### src/rtl/ext_mem_reader.sv
// Memory readback engine: holds the CPU in reset and streams a word-aligned window of data memory out over valid/ready.
// Optional feature: define EXT_RD_CHECKSUM_EN to build the running 32-bit checksum of dumped words.
module ext_mem_reader #(
    parameter int CNT_W = 16
) (
    input  logic             clk,
    input  logic             reset,
    input  logic             start,
    input  logic [31:0]      base_addr,
    input  logic [CNT_W-1:0] word_count,
    output logic             hold_cpu,
    output logic [31:0]      Ext_DataAdr,
    input  logic [31:0]      ReadData,
    output logic [31:0]      out_data,
    output logic             out_valid,
    input  logic             out_ready,
    output logic             out_last,
    output logic             busy,
    output logic             done,
    output logic [31:0]      checksum
);

    typedef enum logic [1:0] {
        IDLE = 2'd0,
        RD   = 2'd1,
        SEND = 2'd2,
        FIN  = 2'd3
    } state_t;

    state_t state;
    state_t state_nxt;

    logic [31:0]      addr;
    logic [CNT_W-1:0] remaining;
    logic             busy_q;

    logic accept;
    logic capture;
    logic handshake;
    logic advance;
    logic last_word;

    // Byte address arithmetic wraps modulo 2^32.
    function automatic logic [31:0] next_word_addr(input logic [31:0] a);
        return a + 32'd4;
    endfunction

    function automatic logic [31:0] align_word(input logic [31:0] a);
        return {a[31:2], 2'b00};
    endfunction

    logic unused_low_bits;
    assign unused_low_bits = ^base_addr[1:0];

    assign last_word = (remaining == CNT_W'(1));

    always_ff @(posedge clk) begin
        if (reset) begin
            state <= IDLE;
        end else begin
            state <= state_nxt;
        end
    end

    always_comb begin
        state_nxt = state;
        accept    = 1'b0;
        capture   = 1'b0;
        handshake = 1'b0;
        advance   = 1'b0;
        case (state)
            IDLE: begin
                if (start) begin
                    accept    = 1'b1;
                    state_nxt = (word_count == '0) ? FIN : RD;
                end
            end
            RD: begin
                capture   = 1'b1;
                state_nxt = SEND;
            end
            SEND: begin
                if (out_valid && out_ready) begin
                    handshake = 1'b1;
                    if (last_word) begin
                        state_nxt = FIN;
                    end else begin
                        advance   = 1'b1;
                        state_nxt = RD;
                    end
                end
            end
            FIN: begin
                state_nxt = IDLE;
            end
            default: begin
                state_nxt = IDLE;
            end
        endcase
    end

    // Address walk, capture register and busy flag.
    always_ff @(posedge clk) begin
        if (reset) begin
            addr      <= 32'h0;
            remaining <= '0;
            out_data  <= 32'h0;
            out_valid <= 1'b0;
            out_last  <= 1'b0;
            busy_q    <= 1'b0;
        end else begin
            if (accept) begin
                addr      <= align_word(base_addr);
                remaining <= word_count;
                busy_q    <= 1'b1;
            end
            if (capture) begin
                out_data  <= ReadData;
                out_valid <= 1'b1;
                out_last  <= last_word;
            end
            if (handshake) begin
                out_valid <= 1'b0;
                out_last  <= 1'b0;
                if (last_word) begin
                    busy_q <= 1'b0;
                end
            end
            if (advance) begin
                addr      <= next_word_addr(addr);
                remaining <= remaining - CNT_W'(1);
            end
            // An empty dump keeps busy through its single FIN cycle.
            if (state == FIN) begin
                busy_q <= 1'b0;
            end
        end
    end

`ifdef EXT_RD_CHECKSUM_EN
    logic [31:0] csum;

    always_ff @(posedge clk) begin
        if (reset) begin
            csum <= 32'h0;
        end else if (accept) begin
            csum <= 32'h0;
        end else if (capture) begin
            csum <= csum + ReadData;
        end
    end

    assign checksum = csum;
`else
    assign checksum = 32'h0;
`endif

    assign hold_cpu    = (state == RD) || (state == SEND);
    assign done        = (state == FIN);
    assign busy        = busy_q;
    assign Ext_DataAdr = addr;

endmodule

### config.mk
export PLATFORM = ihp-sg13g2
export DESIGN_NAME = ext_mem_reader
export DESIGN_NICKNAME = d
export VERILOG_FILES = /design/src/rtl/ext_mem_reader.sv
export SDC_FILE = /design/constraint.sdc
export NUM_CORES = 1
export LEC_CHECK = 0
export BUFFER_PORTS_ARGS = -buffer_cell sg13g2_buf_2
export CAP_MARGIN = 10
export CORE_ASPECT_RATIO = 0.6
export CORE_MARGIN = 22
export CORE_UTILIZATION = 29
export CTS_CLUSTER_DIAMETER = 100
export CTS_CLUSTER_SIZE = 5
export DETAILED_ROUTE_END_ITERATION = 8
export MAX_ROUTING_LAYER = Metal4
export PLACE_DENSITY = 0.58
export SETUP_SLACK_MARGIN = 0.05
export SLEW_MARGIN = 30
export SYNTH_ARGS = -nofsm -noshare
export SYNTH_HDL_FRONTEND = slang
export SYNTH_SLANG_ARGS = --single-unit
### constraint.sdc
create_clock -name clk -period 1.8 [get_ports clk]
set_clock_uncertainty 0.15 [all_clocks]
set_input_delay 0.18 -clock clk [delete_from_list [all_inputs] [get_ports clk]]
set_output_delay 0.18 -clock clk [all_outputs]
set_load 0.01 [all_outputs]
Yosys cells after proc, flatten, opt, wreduce, memory -nomap -nowiden
Cells that the tools add are included.

word-level totals
  flip-flop bits (word level) = 85
  bits in latches = 0
  bits in writable memories = 0
  memory bits (read-only) = 0
  input bits = 84
  logic and storage cells = 43
  memories = 0

operators by class
  add/sub/neg operators = 2
  multipliers = 0
  div/mod/pow operators = 0
  order comparisons = 0
  eq/ne operators = 6
  shift-type cells = 0
  mux-type cells = 20
  bitwise gates (word level) = 0
  reduce and logical (&&, ||, !) cells = 8

operator list
  operator                                                                count
  32-bit 2-to-1 mux                                                       2
  32-bit by 3-bit adder with 32-bit output, second input constant         1
  16-bit 2-to-1 mux                                                       2
  16-bit by 1-bit equality test with 1-bit output, second input constant  1
  16-bit zero test                                                        1
  16-bit by 1-bit subtractor with 16-bit output, second input constant    1
  1-bit 2-to-1 mux                                                        11
  2-bit 2-to-1 mux                                                        4
  2-bit case mux with 4 select lines                                      1
  2-bit equality test, second input constant                              2
  2-bit != test, second input constant                                    2
  2-bit OR reduction                                                      2
  2-bit by 1-bit equality test with 1-bit output, second input constant   1
  2-bit zero test                                                         1
  2-bit AND reduction                                                     1
  2-bit nonzero test                                                      1
  1-bit logical AND                                                       1
  1-bit logical OR                                                        1

Logic depth before layout (Yosys ltp)
  depth in word-level cells = 5
  mapped depth = 10
  mapped depth without buffers = 6

Least setup slack after synthesis
OpenSTA, ideal clock, no wires.

  path kind = reg-to-reg
  start point = reg addr[2], in the netlist Ext_DataAdr[2]
  end point = reg addr[28], in the netlist Ext_DataAdr[28]
  setup time = 0.124 ns
  data arrival time = 1.269 ns
  required time = 1.526 ns
  setup slack = 0.257 ns
  cell stages (with the launch flop) = 10
  buffers on the path = 3
  period minus slack after synthesis = 1.543 ns
  path through = dfrbpq_1 -> buf_8 -> nand4_1 -> buf_4 -> nor4_2 -> buf_8 -> nand4_1 -> mux2_1 -> a221oi_1 -> nor2_1

on the way
  longest elaborated chain between the ends = 2

ends and longest elaborated chain
  element                                   line  RTL
  start: declaration                        33    logic [31:0] addr;
  start signal: assignment                  113   addr <= align_word(base_addr);
  start signal: assignment                  130   addr <= next_word_addr(addr);
  32-bit by 3-bit adder with 32-bit output  45    return a + 32'd4;
  32-bit 2-to-1 mux                         129   if (advance) begin

Every way passes these cells.
A chain may end at the register's enable or synchronous reset.

Worst setup path in the final report
  start point = reg addr[2], in the netlist Ext_DataAdr[2]
  end point = reg addr[12], in the netlist Ext_DataAdr[12]

Same word-level chain as after synthesis.

==> summary.txt <==
Drt
  – Vias: ~4800
  – Iter 0 DRT Violations: roughly 170
  – Average wire per standard cell: between 20 and 30 microns
  – Drc violations: 0
  – Final ANT Viol Nets: 0
  – Vias/cell: between 5 and 6
  – DRT Pass-1 Iters: 4
  – Final WL: between 20 and 25 mm

Floorplanning
  – Initial Utilization: between 20 and 30%
  – Chip Width: 264 microns
  – Die Y: around 180 microns
  – Rows: 34
  – Tapcells: 0
  – # IOs: approximately 190
  – Die area: 46600 sq um
  – Core region area: between 20000 and 30000 sq um

STA
  – Final Max Tran Viols: 0
  – Unrepaired setup endpoints after global routing: no
  – Max-fanout violation count: 1
  – Relative slew slack: roughly 88%
  – Worst slew pin tran: between 0.3 and 0.4 ns
  – Final setup viols: 0
  – Fin. Hold Viols: 0
  – Period utilisation layout: ~93%
  – Post-layout min period: roughly 1.7 ns
  – Setup TNS Final: 0 ns
  – WHS: between 0.02 and 0.025 ns
  – Fmax: around 0.60 GHz

Setup path
  – CP required: about 1.8 ns
  – Crit end category: register
  – Max incr delay on CP: 0.18 ns
  – Worst Reg-to-Reg Cells: 14
  – Worst EP arrival: 1.69 ns
  – R2r startpoint: Ext_DataAdr[2]$_SDFFE_PP0P_
  – CP Class: reg -> reg
  – Setup crit end: Ext_DataAdr[12]$_SDFFE_PP0P_
  – Flop-to-flop setup slack: about 0.12 ns
  – CP startpoint kind: register
  – Cell mode on critical path: buf_1
  – Crit path max fanout: 4
  – Worst setup path start: Ext_DataAdr[2]$_SDFFE_PP0P_
  – Slowest CP cell: dfrbpq_1
  – Reg2reg end: Ext_DataAdr[12]$_SDFFE_PP0P_
  – CP Cell Sequence: nand4_1, buf_2, nor4_2, buf_1, buf_1, buf_1, buf_1, buf_1, buf_1, buf_1, buf_1, buf_1, buf_1, a221oi_1

Global route
  – Vias in the first global route: ~5200
  – Largest net degree at the start of global routing: 17
  – First-pass GRT wire length: between 30 and 40 mm
  – Global route total overflow: 0
  – Initial antenna violation count: 0
  – GRT Util Overall: roughly 9.7%

Synthesis
  – Mapped cell area: ~8500 sq um
  – Synth Area per Inst: roughly 15 sq um
  – Synth area leader: dfrbpq_1
  – Top-area cell type share of the netlist area: roughly 48%
  – Leading post-synthesis cells by cell area: dfrbpq_1 48%, a21oi_1 7.9%, nand2_1 7.6%
  – Syn. warnings: 1
  – Post-synthesis sequential area ratio: between 40% and 50%
  – Flops & latches, synth: 83
  – Mapped Cells: ~560
  – Cell variety after synth: 34

CTS
  – Skew-Pair Late Insertion Delay: around 0.30 ns
  – Total CTS buffers: 17
  – Maximum root-to-sink buffer count: 2
  – CTS H-tree lvls: 4
  – CTS clk-pin slew, worst paths: 0.03 ns
  – CTS tree: done
  – CTS sink count: a little over 80
  – CTS root buf: buf_8

Placement
  – Routability cong.: roughly 0.67
  – IO buf count: between 100 and 150
  – Cell count after placement: between 800 and 900
  – Hpwl dp: roughly 19 mm
  – Area post-placement: between 10000 and 15000 sq um

Run
  – # Max-Cap Violations: 0

Layout
  – Fin nets: 1013
  – Share of layout cells above drive strength 1: roughly a fifth
  – Syn-to-layout area delta: 52.1%
  – Filler Cell Count: 1770
  – Fin area: 12900 sq um
  – Non-Filler Instances: between 900 and 1000
  – Inserted Diodes: 0
  – Most frequent cells in the layout: 166 x buf_2, 89 x nand2_1, 83 x tiehi
  – Most common cell after layout, fill and taps aside: buf_2

Power
  – Worst vdd ir: between 10 and 15 mV
  – Power Dens Cells: 416 nW/um^2
  – P_leak: 1.04 uW

Status
  – Outcome: complete, but fails checks
  – Failing checks: max-fanout violations

Min path
  – HP Class: in -> reg
stage by stage:
step | total power (uW) | worst slack (ns) | utilization (%)
floorplan | 3020 | 0.257 | -
global route | 5570 | 0.00296 | 45.4
CTS | 5400 | 0.0723 | 44.8
finish | 5350 | 0.123 | 45.4
global placement | 3260 | 0.0773 | 37.5
detailed placement | 3260 | 0.0501 | 37.5
report_power, final:
group / switching (uW) / internal, uW / total, uW
Combinational: 330 / 317 / 648
Clock: 643 / 1350 / 1990
Sequential: 63.8 / 2650 / 2710
registers in the layout (all words and copies together) (netlist names):
register and flops:
busy 1, state 2, out_data 32, out_last 1, Ext_DataAdr 30, out_valid 1, remaining 16
cell usage after synthesis:
master and instances:
inv_1 11, nand3b_1 4, or2_1 1, nand3_1 14, o21ai_1 24, tielo 1
nor2_2 1, and2_1 9, dfrbpq_1 83, mux2_1 19, nor3_2 2, nor2_1 42
tiehi 1, and4_1 8, buf_4 3, nor3_1 28, nand2_1 89, nand2_2 1
buf_8 2, a21oi_2 1, buf_2 8, nand4_1 7, or4_1 2, nand2b_1 7
a221oi_1 15, buf_1 60, nor2b_1 10, a21oi_1 74, nor4_1 7, a21o_1 5
and3_1 5, a22oi_1 10, nor4_2 1, nand2b_2 1
timing repair:
item | 4_1_cts | 5_1_grt
pin swaps | 1 | 6
hold endpoints to repair | 74 | 0
setup buffers | 0 | 20
setup endpoints to repair | 6 | 19
hold buffers | 76 | 0
resized for setup | 0 | 11
how the worst min path moves through the flow:
stage,endpoint,start,depth (start not counted),slack (ns)
2_1_floorplan,Ext_DataAdr[14]$_SDFFE_PP0P_,base_addr[14],2,0.14
6_report,Ext_DataAdr[3]$_SDFFE_PP0P_,base_addr[3],4,0.02
4_1_cts,Ext_DataAdr[3]$_SDFFE_PP0P_,base_addr[3],4,0.001
3_5_place_dp,out_data[21]$_SDFFE_PP0P_,out_data[21]$_SDFFE_PP0P_,2,0.14
5_1_grt,remaining[4]$_SDFFE_PP0P_,word_count[4],4,0.008
3_3_place_gp,out_data[21]$_SDFFE_PP0P_,out_data[21]$_SDFFE_PP0P_,2,0.14
area by class of cell:
cell class	count	area, sq um	area share, %
inverters	11	59.9	0.465
repair buffers	312	3340	25.9
tie cells	117	849	6.60
clock buffers	17	749	5.82
flip-flops and latches	83	4070	31.6
multi-input cells	387	3730	29.0
clock inverters	13	70.8	0.550
kinds of logic (layout without fill, tap and decap cells):
| group | Yosys count | count (layout) | synth area share [%] |
|---|---|---|---|
| buf+inv | 84 | 353 | 7.79 |
| mux | 19 | 19 | 4.08 |
| compound gates | 129 | 129 | 15.3 |
| simple gates | 239 | 239 | 24.6 |
| other cells | 2 | 117 | 0.172 |
| flops | 83 | 83 | 48.1 |
per-layer routing:
layer	vias up	global-route usage, %	wire [microns]
Metal2	2121	15.9	12700
Metal3	78	12.3	11600
Metal4	0	0	446
Metal1	2610	-	-
Metal5	-	-	0
critical path: cells and delay by family, from the launching register on:
family,cells,cell delay (ns)
buf+inv,11,0.85
flops,1,0.18
compound gates,1,0.07
simple gates,2,0.29
Power figures use the tool's default switching activity.
